$ cat src/rtl/microc_stack.sv
// microc_stack: single-cycle microcontroller datapath with a hardware
// return-address stack and zero/carry flags.
//
// Program memory is external: pc is driven out and instr comes back in the
// same cycle. An external control unit decodes opcode and drives the
// select/enable inputs.
//
// Optional build macro: MICROC_STACK_TRAP_EN. When defined, a stack
// overflow or underflow sends the PC to TRAP_VEC instead of the normal
// target / PC+1.
//
// Ports:
//   clk, reset          rising-edge clock, synchronous active-high reset
//   pc                  program counter / program memory address
//   instr               instruction word for pc (DW+8 bits)
//   opcode              instr[DW+7:DW+4], to the control unit
//   s_inc, s_inm        next-PC select, write-back data select
//   we3, wez            register write enable, flag write enable
//   op                  ALU operation
//   s_call, s_ret       call / return
//   z, c                registered zero and carry/borrow flags
//   stk_full/empty      stack occupancy (combinational from sp)
//   stk_err             sticky overflow/underflow, cleared only by reset
module microc_stack #(
    parameter int          DW       = 8,
    parameter int          PW       = 10,
    parameter int          SD       = 4,
    parameter int unsigned TRAP_VEC = 0
) (
    input  logic          clk,
    input  logic          reset,
    output logic [PW-1:0] pc,
    input  logic [DW+7:0] instr,
    output logic [3:0]    opcode,
    input  logic          s_inc,
    input  logic          s_inm,
    input  logic          we3,
    input  logic          wez,
    input  logic [2:0]    op,
    input  logic          s_call,
    input  logic          s_ret,
    output logic          z,
    output logic          c,
    output logic          stk_full,
    output logic          stk_empty,
    output logic          stk_err
);
    localparam int SPW = $clog2(SD + 1);   // sp counts 0..SD inclusive
    localparam int IW  = $clog2(SD);       // index into SD entries
`ifdef MICROC_STACK_TRAP_EN
    localparam bit TRAP_EN = 1'b1;
`else
    localparam bit TRAP_EN = 1'b0;
`endif
    localparam logic [PW-1:0] TRAP_PC = PW'(TRAP_VEC);

    logic [3:0]    rs1, rs2, rd;
    logic [DW-1:0] imm, a, b, alu_y, wd;
    logic [DW:0]   sum;
    logic          c_nx;
    logic [PW-1:0] target, pc_inc, pc_nx, top;
    logic [SPW-1:0] sp, top_idx;
    logic          push, pop, fault;

    logic [DW-1:0] rf  [16];
    logic [PW-1:0] stk [SD];

    assign opcode = instr[DW+7:DW+4];
    assign rs1    = instr[11:8];
    assign rs2    = instr[7:4];
    assign rd     = instr[3:0];
    assign imm    = instr[DW+3:4];
    assign target = instr[PW-1:0];

    // r0 is hard-wired to zero on the read side; its storage is never written.
    assign a = (rs1 == 4'd0) ? '0 : rf[rs1];
    assign b = (rs2 == 4'd0) ? '0 : rf[rs2];

    assign sum = {1'b0, a} + {1'b0, b};

    always_comb begin
        alu_y = a;
        c_nx  = 1'b0;
        case (op)
            3'b000: alu_y = a;
            3'b001: alu_y = ~a;
            3'b010: begin alu_y = sum[DW-1:0]; c_nx = sum[DW]; end
            3'b011: begin alu_y = a - b;       c_nx = (a < b);  end
            3'b100: alu_y = a & b;
            3'b101: alu_y = a | b;
            3'b110: alu_y = '0 - a;
            default: alu_y = '0 - b;
        endcase
    end

    assign wd = s_inm ? imm : alu_y;

    // Stack occupancy and top-of-stack (top is meaningless when empty).
    assign stk_full  = (sp == SPW'(SD));
    assign stk_empty = (sp == '0);
    assign top_idx   = sp - SPW'(1);
    assign top       = stk[top_idx[IW-1:0]];

    // PC+1 wraps naturally at PW bits; the pushed return address uses it too.
    assign pc_inc = pc + PW'(1);

    // Next-PC: return beats call, and either one overrides s_inc.
    always_comb begin
        pc_nx = s_inc ? pc_inc : target;
        push  = 1'b0;
        pop   = 1'b0;
        fault = 1'b0;
        if (s_ret) begin
            if (!stk_empty) begin
                pc_nx = top;
                pop   = 1'b1;
            end else begin
                fault = 1'b1;
                pc_nx = TRAP_EN ? TRAP_PC : pc_inc;
            end
        end else if (s_call) begin
            pc_nx = target;
            if (!stk_full) begin
                push = 1'b1;
            end else begin
                fault = 1'b1;
                if (TRAP_EN) pc_nx = TRAP_PC;
            end
        end
    end

    // Storage arrays: no reset, contents survive reset.
    always_ff @(posedge clk) begin
        if (we3 && rd != 4'd0) rf[rd] <= wd;
        if (push)              stk[sp[IW-1:0]] <= pc_inc;
    end

    always_ff @(posedge clk) begin
        if (reset) begin
            pc      <= '0;
            z       <= 1'b0;
            c       <= 1'b0;
            sp      <= '0;
            stk_err <= 1'b0;
        end else begin
            pc <= pc_nx;
            if (wez) begin
                z <= (alu_y == '0);
                c <= c_nx;
            end
            if (push)      sp <= sp + SPW'(1);
            else if (pop)  sp <= sp - SPW'(1);
            if (fault)     stk_err <= 1'b1;
        end
    end
endmodule

$ cat config.mk
export PLATFORM = asap7
export DESIGN_NAME = microc_stack
export DESIGN_NICKNAME = d
export VERILOG_FILES = /design/src/rtl/microc_stack.sv
export SDC_FILE = /design/constraint.sdc
export NUM_CORES = 1
export LEC_CHECK = 0
export CAP_MARGIN = 40
export CORE_UTILIZATION = 50
export CORNER = WC
export CTS_CLUSTER_SIZE = 30
export DETAILED_ROUTE_END_ITERATION = 7
export DONT_BUFFER_PORTS = 1
export PLACE_DENSITY_LB_ADDON = 0.1
export SETUP_SLACK_MARGIN = 10.0
export SYNTH_ARGS = -nofsm -noshare
export SYNTH_HDL_FRONTEND = slang
export SYNTH_SLANG_ARGS = --single-unit
$ cat constraint.sdc
# times in ps, capacitances in fF
create_clock -name clk -period 1010 [get_ports clk]
set_input_delay 151.5 -clock clk [delete_from_list [all_inputs] [get_ports clk]]
set_output_delay 151.5 -clock clk [all_outputs]
set_load 5 [all_outputs]
# Word level (Yosys, flattened, before mapping)
# Memory sizes are Yosys's and may differ from the RTL's.
# Cells that the tools add are included.
# W data, S select, Z words.
dict set report word_totals {
  memories 2
  regBits 16
  in_bits 27
  wordCells 57
  output_inout_bits 19
  mem_bits_rw 168
}
dict set report op_classes {
  n_mux 24
  n_bitwise 3
  reduce_logical 8
  add_sub_neg 7
  magnitude_cmp 1
  eq_ne 7
}
# name depth width rd rd_ports_with_merged_regs write_ports line_no
set mem_list {}
lappend mem_list {rf 16 8 2 0 1 65} ;# logic [DW-1:0] rf [16];
lappend mem_list {stk 4 10 1 0 1 66} ;# logic [PW-1:0] stk [SD];
# operator n
set op_table {}
lappend op_table {{$pmux W8 S7} 1}
lappend op_table {{$mux W10} 4}
lappend op_table {{$mux W8} 3}
lappend op_table {{$sub A1 B8 Y8 const A} 2}
lappend op_table {{$mux W1} 13}
lappend op_table {{$eq A3 B3 Y1 const B} 4}
lappend op_table {{$add A10 B1 Y10 const B} 1}
lappend op_table {{$add A8 B8 Y9} 1}
lappend op_table {{$and A8 B8 Y8} 1}
lappend op_table {{$logic_not A4 Y1} 2}
lappend op_table {{$logic_not A8 Y1} 1}
lappend op_table {{$lt A8 B8 Y1} 1}
lappend op_table {{$not A8 Y8} 1}
lappend op_table {{$or A8 B8 Y8} 1}
lappend op_table {{$sub A8 B8 Y8} 1}
lappend op_table {{$eq A3 B2 Y1 const B} 2}
lappend op_table {{$logic_not A3 Y1} 2}
lappend op_table {{$mux W3} 2}
lappend op_table {{$reduce_bool A4 Y1} 1}
lappend op_table {{$add A3 B1 Y3 const B} 1}
lappend op_table {{$eq A3 B1 Y1 const B} 1}
lappend op_table {{$sub A3 B1 Y3 const B} 1}
lappend op_table {{$pmux W1 S2} 1}
lappend op_table {{$reduce_bool A2 Y1} 1}
lappend op_table {{$logic_and A1 B1 Y1} 1}

# Longest topological paths before layout
# Gate-level depths: netlist of run 1.
dict set report logic_depth {
  ltp_word 6
  ltp_mapped 20
}

# Worst setup path after synthesis of run 1
# OpenSTA, ideal clock, no wires.
dict set report synth_timing {
  kind {input-to-reg}
  from {input port instr[9]}
  to {register z}
  setup_slack_ps 49.3
  setup_time_ps 27.6
  path_buffers 3
  t_arrival_ps 933.1
  path_stages 20
  required_time_ps 982.4
  path_cell_list {BUFx2 BUFx2 NAND2x1 OA211x2 OA222x2 NAND2x1 AND2x2 INVx1 OR2x2 FAx1 FAx1 INVx1 XNOR2x2 AND3x1 OR3x1 AO221x1 INVx1 AND5x1 AO32x1 BUFx2}
}
dict set report synth_via {
  elab_chain_cells 5
  word_cells_on_any_way 11
  cone_classes {add/sub (3); mux (2); bitwise (3); reduce/logical (2); memory (1)}
}
# item line_no
set synth_rtl {}
lappend synth_rtl {{start, declared} 33} ;# input logic [DW+7:0] instr,
lappend synth_rtl {{$mem_v2 Z16 W8 or $logic_not A4 Y1 (tied branches)} n/a}
lappend synth_rtl {{$mux W8 (*)} 76} ;# assign a = (rs1 == 4'd0) ? '0 : rf[rs1];
lappend synth_rtl {{$sub A1 B8 Y8, or another cell as far along} 91} ;# 3'b110: alu_y = '0 - a;
lappend synth_rtl {{$pmux W8 S7 (*)} 84} ;# case (op)
lappend synth_rtl {{$logic_not A8 Y1 (*)} 148} ;# z <= (alu_y == '0);
lappend synth_rtl {{end signal, assigned} 148}
lappend synth_rtl {{end, declared} 42} ;# output logic z,
# Mark *: on every way between the ends. The rest lies on a longest branch, timed or not.
# A chain may end at the register's enable or synchronous reset.

# Worst setup path in the final report of run 1
dict set report layout_timing {
  from {input port instr[8]}
  to {memory rf[3][7]}
}
dict set report layout_via {
  elab_chain_cells 5
  word_cells_on_any_way 11
  cone_classes {add/sub (3); mux (3); bitwise (3); reduce/logical (1); memory (1)}
}
# item line_no
set layout_rtl {}
lappend layout_rtl {{$mem_v2 Z16 W8 or $logic_not A4 Y1 (tied branches)} n/a}
lappend layout_rtl {{$mux W8 (*)} 76}
lappend layout_rtl {{$sub A1 B8 Y8, or another cell as far along} 91}
lappend layout_rtl {{$pmux W8 S7 (*)} 84}
lappend layout_rtl {{$mux W8 (*)} 96} ;# assign wd = s_inm ? imm : alu_y;
lappend layout_rtl {{end, declared} 65}
# Marked as above.

==> impl_results.html, run 1 <==
<table>
<tr><th>Metric</th><th>Value</th></tr>
<tr><th colspan="2">CTS</th></tr>
<tr><td>Worst-skew pair later-pin latency</td><td>133 ps</td></tr>
<tr><td>Setup repair bufs after CTS</td><td>0</td></tr>
<tr><td>Clock transition at the registers of the reported paths</td><td>28 ps</td></tr>
<tr><td>CTS Root Cell</td><td>BUFx4_ASAP7_75t_R</td></tr>
<tr><td>Total clock buffers created by CTS</td><td>17</td></tr>
<tr><td>Deepest level of the CTS H-tree</td><td>4</td></tr>
<tr><td>Hold buffers post-CTS</td><td>0</td></tr>
<tr><td>Number of clock sinks</td><td>approximately 180</td></tr>
<tr><td>CTS tree</td><td>done</td></tr>
<tr><td>Number of instances resized during post-cts repair</td><td>0</td></tr>
<tr><td>Max Root-Sink Buffers</td><td>2</td></tr>
<tr><th colspan="2">Timing</th></tr>
<tr><td>Final setup viols</td><td>0</td></tr>
<tr><td>Worst Clk Skew</td><td>11.0 ps</td></tr>
<tr><td>Share of the clock period used by the worst path</td><td>between 80% and 90%</td></tr>
<tr><td>Total negative slack</td><td>0 ps</td></tr>
<tr><td>Fin. max-slew vios</td><td>0</td></tr>
<tr><td>Slew at the pin closest to its max-slew limit</td><td>roughly 270 ps</td></tr>
<tr><td>Worst-case headroom to the max-slew limit</td><td>15.0%</td></tr>
<tr><td>Achievable frequency</td><td>1.17 GHz</td></tr>
<tr><td>Unrepaired setup endpoints after global routing</td><td>false</td></tr>
<tr><td>Fin crit period</td><td>~850 ps</td></tr>
<tr><td>Number of endpoints with negative hold slack in the final report</td><td>0</td></tr>
<tr><th colspan="2">Yosys</th></tr>
<tr><td>Syn Std Cell Area</td><td>around 170 µm²</td></tr>
<tr><td>Mean post-synth cell area</td><td>0.118 µm²</td></tr>
<tr><td>Synth area leader</td><td>DFFHQNx1_ASAP7_75t_R</td></tr>
<tr><td>Post-synth net total</td><td>1489</td></tr>
<tr><td>Biggest area contributors in the synthesized netlist</td><td>DFFHQNx1_ASAP7_75t_R 30%, AO21x1_ASAP7_75t_R 9.6%, NAND2x1_ASAP7_75t_R 7.9%</td></tr>
<tr><td>Post-synth cell types</td><td>45</td></tr>
<tr><td>Flip-flop and latch count after synthesis</td><td>about 180</td></tr>
<tr><td>Register area share after synthesis</td><td>about 30%</td></tr>
<tr><td>Syn Inst Count</td><td>about 1500</td></tr>
<tr><td>Number of warnings issued by yosys</td><td>2</td></tr>
<tr><td>Share of the synthesized area in the top cell type</td><td>slightly below 30%</td></tr>
<tr><th colspan="2">Hold path</th></tr>
<tr><td>Worst hold path type</td><td>input pin to register</td></tr>
<tr><td>Number of stages on the worst hold path</td><td>2</td></tr>
<tr><th colspan="2">Detailed routing</th></tr>
<tr><td>Vias per cell</td><td>just over 8</td></tr>
<tr><td>Average detailed-routed wire length per instance</td><td>2.66 µm</td></tr>
<tr><td>Final wirelength</td><td>4100 µm</td></tr>
<tr><td>Vias</td><td>12600</td></tr>
<tr><td>Detailed Routing Iterations Pass 1</td><td>4</td></tr>
<tr><td>DR iter-0 viols</td><td>285</td></tr>
<tr><td>Final ANT Viol Nets</td><td>0</td></tr>
<tr><td>Residual DRC</td><td>0</td></tr>
<tr><th colspan="2">Floorplan</th></tr>
<tr><td>Cell Rows</td><td>68</td></tr>
<tr><td>Number of top-level pins</td><td>46</td></tr>
<tr><td>DIE HEIGHT</td><td>20.5 µm</td></tr>
<tr><td>Die width</td><td>20.5 µm</td></tr>
<tr><td>Starting Density</td><td>50.6%</td></tr>
<tr><td>Floorplan core area</td><td>340 µm²</td></tr>
<tr><td>Full die area</td><td>approximately 420 µm²</td></tr>
<tr><th colspan="2">Placement</th></tr>
<tr><td>Total of buffers placed on input and output ports</td><td>0</td></tr>
<tr><td>Cells after DPL</td><td>1511</td></tr>
<tr><td>Half-perimeter wire length of the detailed placement result</td><td>2910 µm</td></tr>
<tr><td>Routability congestion estimate from global placement</td><td>0.598</td></tr>
<tr><th colspan="2">Worst setup path</th></tr>
<tr><td>CP required</td><td>1109 ps</td></tr>
<tr><td>Crit path max-delay cell type</td><td>OA31x2_ASAP7_75t_R</td></tr>
<tr><td>R2R depth</td><td>16</td></tr>
<tr><td>Peak per-stage delay on the critical path</td><td>around 84 ps</td></tr>
<tr><td>Crit path DAT</td><td>954 ps</td></tr>
<tr><td>Most common cell type on the critical path</td><td>AO21x1_ASAP7_75t_R</td></tr>
<tr><td>Largest driver fanout on the critical path</td><td>57</td></tr>
<tr><td>Kind of end point of the critical path</td><td>register</td></tr>
<tr><td>Category of the critical setup timing path</td><td>input pin to register</td></tr>
<tr><td>Worst path cell trace</td><td>INVx1, BUFx2, AO21x1, AOI22x1, AND3x1, AO21x1, BUFx2, FAx1, AO31x2, AO31x2, OA21x2, AND5x1, OR3x1, OR3x1, OA31x2, AO21x1</td></tr>
<tr><td>Startpoint type of the worst setup path</td><td>input pin</td></tr>
<tr><th colspan="2">Pwr</th></tr>
<tr><td>Flop pwr share</td><td>about 42%</td></tr>
<tr><td>Clock share of power</td><td>about a fifth</td></tr>
<tr><td>Part of the power in combinational logic</td><td>37.0%</td></tr>
<tr><td>Total chip power</td><td>~670 µW</td></tr>
<tr><td>Total leakage power</td><td>1880 nW</td></tr>
<tr><td>PD cells</td><td>between 3000 and 4000 nW/µm²</td></tr>
<tr><td>Max IR drop VDD</td><td>0.00110 V</td></tr>
<tr><td>P_sw</td><td>216 µW</td></tr>
<tr><td>Sw Ratio</td><td>32.4%</td></tr>
<tr><td>Total internal power</td><td>448 µW</td></tr>
<tr><th colspan="2">Final layout</th></tr>
<tr><td>Fraction of the core area covered by cells at the end of the flow</td><td>between 50% and 60%</td></tr>
<tr><td>Final net count</td><td>1424</td></tr>
<tr><td>Synthesis-to-layout area growth</td><td>2.06%</td></tr>
<tr><td>Most common cell after layout, fill and taps aside</td><td>AO21x1_ASAP7_75t_R</td></tr>
<tr><td>Non-filler cells in the finished layout</td><td>1543</td></tr>
<tr><td>Commonest cells after routing, fill and taps aside</td><td>189 x AO21x1_ASAP7_75t_R, 175 x DFFHQNx1_ASAP7_75t_R, 155 x NAND2x1_ASAP7_75t_R, 140 x AND2x2_ASAP7_75t_R, 132 x INVx1_ASAP7_75t_R</td></tr>
<tr><td>Number of diodes added for antenna fixing</td><td>0</td></tr>
<tr><td>Layout cell share with drive strength beyond 1</td><td>34.9%</td></tr>
<tr><th colspan="2">GRT</th></tr>
<tr><td>Vias in the first global route</td><td>10800</td></tr>
<tr><td>Total routing usage reported by global routing</td><td>11.5%</td></tr>
<tr><td>Total gr overflow</td><td>0</td></tr>
<tr><td>Global-route wire length before repair</td><td>6090 µm</td></tr>
<tr><td>Pin count of the biggest net entering global routing</td><td>66</td></tr>
<tr><th colspan="2">Run status</th></tr>
<tr><td>Run status</td><td>finished, final reports clean</td></tr>
<tr><th colspan="2">Job</th></tr>
<tr><td># Max-Cap Violations</td><td>0</td></tr>
</table>
synthesized netlist by cell type (all sizes together):
cell and instances:
AO21 196, DFFHQN 176, NAND2 155, AND2 140, INV 134, BUF 110, OA21 106, OA211 91
NOR2 86, OR3 49, AND3 30, OR2 23, XNOR2 19, AO22 12, OAI21 12, AO221 11
AOI22 10, MAJ 10, AOI21 9, AO211 7, AO31 7, AO32 7, OA222 7, AND4 6
NOR3 6, OA31 6, OR4 6, AOI211 4, OA22 4, OAI22 4, FA 3, NAND3 3
XOR2 3, AND5 2, AOI221 2, OA221 1, OA33 1, OR5 1
state kept, by name, indices dropped and copies added, names as in the netlist:
name / count
c: 1
pc: 10
rf: 120
sp: 3
stk: 40
stk_err: 1
z: 1
cell type report:
cell class	count	area [µm²]
inverters	134	5.90
clock buffers	18	3.57
repair buffers	26	1.94
multi-input cells	1039	106
flip-flops and latches	176	51.3
fillers	1834	164
well taps	136	3.97
clock inverters	14	3.08
power groups by stage:
stage / registers [mW] / clock network [mW] / logic (mW)
2_1_floorplan: 0.280 / 0 / 0.232
3_3_place_gp: 0.286 / 0 / 0.243
6_report: 0.280 / 0.140 / 0.246
3_5_place_dp: 0.286 / 0 / 0.244
5_1_grt: 0.283 / 0.146 / 0.257
4_1_cts: 0.280 / 0.141 / 0.245
worst max-delay path: cells and delay by family:
family          cells  cell delay, ps
fa+ha+maj           1              66
simple gates        4             153
buf+inv             3             180
compound gates      8             377
final timing paths:
path / startpoint / endpoint / slack (ps)
min: reset / sp[1]$_SDFFE_PP0P_ / 25
max reg2reg: rf[3][0]$_DFFE_PP_ / rf[3][7]$_DFFE_PP_ / 161
max: instr[8] / rf[3][7]$_DFFE_PP_ / 155
min reg2reg: stk[2][0]$_DFFE_PP_ / stk[2][0]$_DFFE_PP_ / 97
cells by family after synthesis:
family                     after synthesis  synth area share, %
adders and majority gates               13                 1.12
and+or+nand+nor                        507                 26.3
xor gates and xnor gates                22                 2.07
AOI/OAI and AO/OA                      497                 32.0
buffers and inverters                  244                 8.68
DFF                                    176                 29.8
metal layers:
metal | GRT usage, % | routed length (µm) | vias up | part of all wire [%]
M7 | 0 | 0 | - | 0
M6 | 0 | 0 | 0 | 0
M5 | 2.16 | 63 | 0 | 1.5
M4 | 3.04 | 355 | 41 | 8.7
M3 | 23.1 | 1980 | 616 | 48
M2 | 27.5 | 1700 | 7123 | 41
M1 | - | - | 4845 | -
through the flow:
| step | area (µm²) | setup WS [ps] | hold WS [ps] |
|---|---|---|---|
| 4_1_cts | 176 | 167 | 20.3 |
| 2_1_floorplan | 172 | 49.3 | 94.6 |
| 5_1_grt | 176 | 139 | 14.0 |
| 3_5_place_dp | 169 | 52.7 | 96.9 |
| 6_report | 176 | 155 | 24.6 |
| 3_3_place_gp | 169 | 56.6 | 97.2 |
No activity file was read; power rests on OpenSTA's default activity.
==> run 2, diff against run 1 <==
==> constraint.sdc (replaced) <==
# times in ps, capacitances in fF
create_clock -name clk -period 730 [get_ports clk]
set_input_delay 109.5 -clock clk [delete_from_list [all_inputs] [get_ports clk]]
set_output_delay 109.5 -clock clk [all_outputs]
set_load 5 [all_outputs]
==> run 2 against run 1 <==
Compared with the run above:
- routed wire length increased by 3.1%
- the flow now finishes with violations (setup timing)
- largest cell class unchanged
- combinational power increased by 54%
- hold slack got worse by 6.5 ps
- clock skew is 2.0 ps lower
- cell area is 6.9% higher
- global-route usage up 0.48 points
- utilization increased by 3.5 points
- final cell count rose by 8.9%
==> impl_results.html, run 2 (same netlist as run 1, synthesis figures left out) <==
<table>
<tr><th>Metric</th><th>Value</th></tr>
<tr><th colspan="2">Run status</th></tr>
<tr><td>Run status</td><td>finished with violations</td></tr>
<tr><td>Failing checks</td><td>setup timing</td></tr>
<tr><th colspan="2">GRT</th></tr>
<tr><td>Global-route wire length before repair</td><td>6350 µm</td></tr>
<tr><td>Total routing usage reported by global routing</td><td>a little under an eighth</td></tr>
<tr><td>Pin count of the biggest net entering global routing</td><td>between 60 and 70</td></tr>
<tr><td>Vias in the first global route</td><td>roughly 11000</td></tr>
<tr><td>Total gr overflow</td><td>0</td></tr>
<tr><th colspan="2">Placement</th></tr>
<tr><td>Place WS</td><td>-103 ps</td></tr>
<tr><td>Total of buffers placed on input and output ports</td><td>0</td></tr>
<tr><td>Dpl cell area</td><td>180 µm²</td></tr>
<tr><td>Routability congestion estimate from global placement</td><td>~0.62</td></tr>
<tr><td>Half-perimeter wire length of the detailed placement result</td><td>a little over 3000 µm</td></tr>
<tr><th colspan="2">Final layout</th></tr>
<tr><td>Register with the most flip-flops</td><td>rf</td></tr>
<tr><td>Layout cell share with drive strength beyond 1</td><td>41.3%</td></tr>
<tr><td>Synthesis-to-layout area growth</td><td>9.06%</td></tr>
<tr><td>Number of flip-flops under the largest register name</td><td>120</td></tr>
<tr><td>Most common cell after layout, fill and taps aside</td><td>AO21x1_ASAP7_75t_R</td></tr>
<tr><td>Number of diodes added for antenna fixing</td><td>0</td></tr>
<tr><td>Non-Filler Cell Area, Final</td><td>roughly 190 µm²</td></tr>
<tr><td>Final net count</td><td>between 1500 and 2000</td></tr>
<tr><td>Commonest cells after routing, fill and taps aside</td><td>188 x AO21x1_ASAP7_75t_R, 175 x DFFHQNx1_ASAP7_75t_R, 154 x NAND2x1_ASAP7_75t_R, 140 x BUFx2_ASAP7_75t_R, 134 x AND2x2_ASAP7_75t_R</td></tr>
<tr><td>Fillers</td><td>1887</td></tr>
<tr><th colspan="2">CTS</th></tr>
<tr><td>Total clock buffers created by CTS</td><td>17</td></tr>
<tr><td>CTS Root Cell</td><td>BUFx4_ASAP7_75t_R</td></tr>
<tr><td>CTS tree</td><td>done</td></tr>
<tr><td>Clock transition at the registers of the reported paths</td><td>29 ps</td></tr>
<tr><td>Number of clock sinks</td><td>176</td></tr>
<tr><td>Deepest level of the CTS H-tree</td><td>4</td></tr>
<tr><td>Worst-skew pair later-pin latency</td><td>130 ps</td></tr>
<tr><td>Max Root-Sink Buffers</td><td>2</td></tr>
<tr><th colspan="2">Timing</th></tr>
<tr><td>Worst Clk Skew</td><td>between 8 and 9 ps</td></tr>
<tr><td>Slew at the pin closest to its max-slew limit</td><td>266 ps</td></tr>
<tr><td>Final setup viols</td><td>77</td></tr>
<tr><td>Achievable frequency</td><td>roughly 1.3 GHz</td></tr>
<tr><td>Share of the clock period used by the worst path</td><td>109%</td></tr>
<tr><td>Unrepaired setup endpoints after global routing</td><td>true</td></tr>
<tr><td>Worst slack on hold paths</td><td>18.2 ps</td></tr>
<tr><td>Setup slack of the critical path after layout</td><td>-66.6 ps</td></tr>
<tr><td>Worst-case headroom to the max-slew limit</td><td>17.0%</td></tr>
<tr><td>Fin. max-slew vios</td><td>0</td></tr>
<tr><td>Fin crit period</td><td>approximately 800 ps</td></tr>
<tr><td>Number of endpoints with negative hold slack in the final report</td><td>0</td></tr>
<tr><th colspan="2">Pwr</th></tr>
<tr><td>Total leakage power</td><td>2090 nW</td></tr>
<tr><td>PD cells</td><td>5240 nW/µm²</td></tr>
<tr><td>Flop pwr share</td><td>39.2%</td></tr>
<tr><td>Sw Ratio</td><td>31.0%</td></tr>
<tr><td>Total internal power</td><td>676 µW</td></tr>
<tr><td>Part of the power in combinational logic</td><td>about 39%</td></tr>
<tr><td>Max IR drop VDD</td><td>0.00185 V</td></tr>
<tr><td>Clock share of power</td><td>22.2%</td></tr>
<tr><td>P_sw</td><td>between 300 and 400 µW</td></tr>
<tr><th colspan="2">Detailed routing</th></tr>
<tr><td>Average detailed-routed wire length per instance</td><td>2.51 µm</td></tr>
<tr><td>DR iter-0 viols</td><td>287</td></tr>
<tr><td>Residual DRC</td><td>0</td></tr>
<tr><td>Final wirelength</td><td>4230 µm</td></tr>
<tr><td>Final ANT Viol Nets</td><td>0</td></tr>
<tr><td>Detailed Routing Iterations Pass 1</td><td>4</td></tr>
<tr><td>Vias per cell</td><td>7.81</td></tr>
<tr><td>Vias</td><td>about 13000</td></tr>
<tr><th colspan="2">Worst setup path</th></tr>
<tr><td>Kind of end point of the critical path</td><td>register</td></tr>
<tr><td>Crit path DAT</td><td>918 ps</td></tr>
<tr><td>Category of the critical setup timing path</td><td>register to register</td></tr>
<tr><td>Largest driver fanout on the critical path</td><td>15</td></tr>
<tr><td>Reg-to-reg setup timing slack</td><td>-67 ps</td></tr>
<tr><td>Crit path max-delay cell type</td><td>DFFHQNx1_ASAP7_75t_R</td></tr>
<tr><td>CP required</td><td>851 ps</td></tr>
<tr><td>Peak per-stage delay on the critical path</td><td>105 ps</td></tr>
<tr><td>Worst path cell trace</td><td>AND2x4, AO21x1, AO22x2, OR3x1, AND2x2, INVx1, OR2x2, FAx1, BUFx3, FAx1, INVx1, XNOR2x2, NOR3x1, OR3x1, AO221x1, OA21x2, OA21x2</td></tr>
<tr><td>Startpoint type of the worst setup path</td><td>register</td></tr>
<tr><th colspan="2">Floorplan</th></tr>
<tr><td>DIE HEIGHT</td><td>about 20 µm</td></tr>
<tr><td>Full die area</td><td>422 µm²</td></tr>
<tr><td>Die width</td><td>around 21 µm</td></tr>
<tr><td>Starting Density</td><td>between 50 and 60%</td></tr>
<tr><td>Cell Rows</td><td>68</td></tr>
<tr><td>Floorplan core area</td><td>340 µm²</td></tr>
<tr><td>Number of top-level pins</td><td>46</td></tr>
<tr><th colspan="2">Job</th></tr>
<tr><td># Max-Cap Violations</td><td>0</td></tr>
<tr><th colspan="2">Hold path</th></tr>
<tr><td>Worst hold path type</td><td>input pin to register</td></tr>
</table>
## run 2: timing repair
item / in CTS / in global routing
gates resized for setup: 4 / 1
setup buffers: 5 / 0
gates cloned: 1 / 0
pin swaps: 16 / 11
hold buffers: 2 / 1
endpoints found under the setup margin: 104 / 98
hold endpoints to repair: 3 / 1
## run 2: through the flow
stage / setup TNS (ps) / cells / utilization (%) / total power, mW
2_1_floorplan: -7027 / 1459 / - / 0.714
3_3_place_gp: -7476 / 1640 / 52.8 / 0.764
3_5_place_dp: -7699 / 1640 / 52.8 / 0.766
4_1_cts: -3919 / 1680 / 55.1 / 0.984
5_1_grt: -5968 / 1681 / 55.2 / 1.01
6_report: -4196 / 1681 / 55.2 / 0.983
## run 2: routing by layer
layer  GRT usage (%)  vias to the layer above  routed length [µm]
M7                 0                        -                   0
M6            0.0296                        0                   0
M5              1.77                        4                  45
M4              3.32                       50                 401
M3              23.7                      672                2020
M2              29.3                     7283                1760
M1                 -                     5125                   -
## run 2: layout make-up
cell class	count	area, µm²	area share (%)
flip-flops and latches	176	51.3	27.4
repair buffers	163	12.7	6.76
well taps	136	3.97	2.11
inverters	134	5.95	3.17
clock buffers	23	4.97	2.65
multi-input cells	1040	107	56.8
clock inverters	9	2.19	1.17
## run 2: worst max-delay path: cells and delay by family (launching register included)
family | cells | cell delay (ps)
AOI/OAI and AO/OA | 5 | 243
and+or+nand+nor | 6 | 229
DFF | 1 | 105
buffers and inverters | 3 | 83
adders and majority gates | 2 | 66
xor gates and xnor gates | 1 | 52
## run 2: power by group through the flow
| stage | clock network, mW | registers (mW) | logic, mW |
|---|---|---|---|
| final | 0.218 | 0.385 | 0.380 |
| after global routing | 0.226 | 0.389 | 0.397 |
| after CTS | 0.220 | 0.385 | 0.379 |
| after detailed placement | 0 | 0.393 | 0.373 |
| after global placement | 0 | 0.393 | 0.371 |
| after floorplan | 0 | 0.388 | 0.326 |
## run 2: worst paths after layout
kind,start,to,cells after the start
setup / recovery,rf[11][0]$_DFFE_PP_,rf[6][3]$_DFFE_PP_,17
hold / removal,s_ret,sp[1]$_SDFFE_PP0P_,4
setup reg to reg,rf[11][0]$_DFFE_PP_,rf[6][3]$_DFFE_PP_,17
hold reg to reg,stk[2][9]$_DFFE_PP_,stk[2][9]$_DFFE_PP_,2
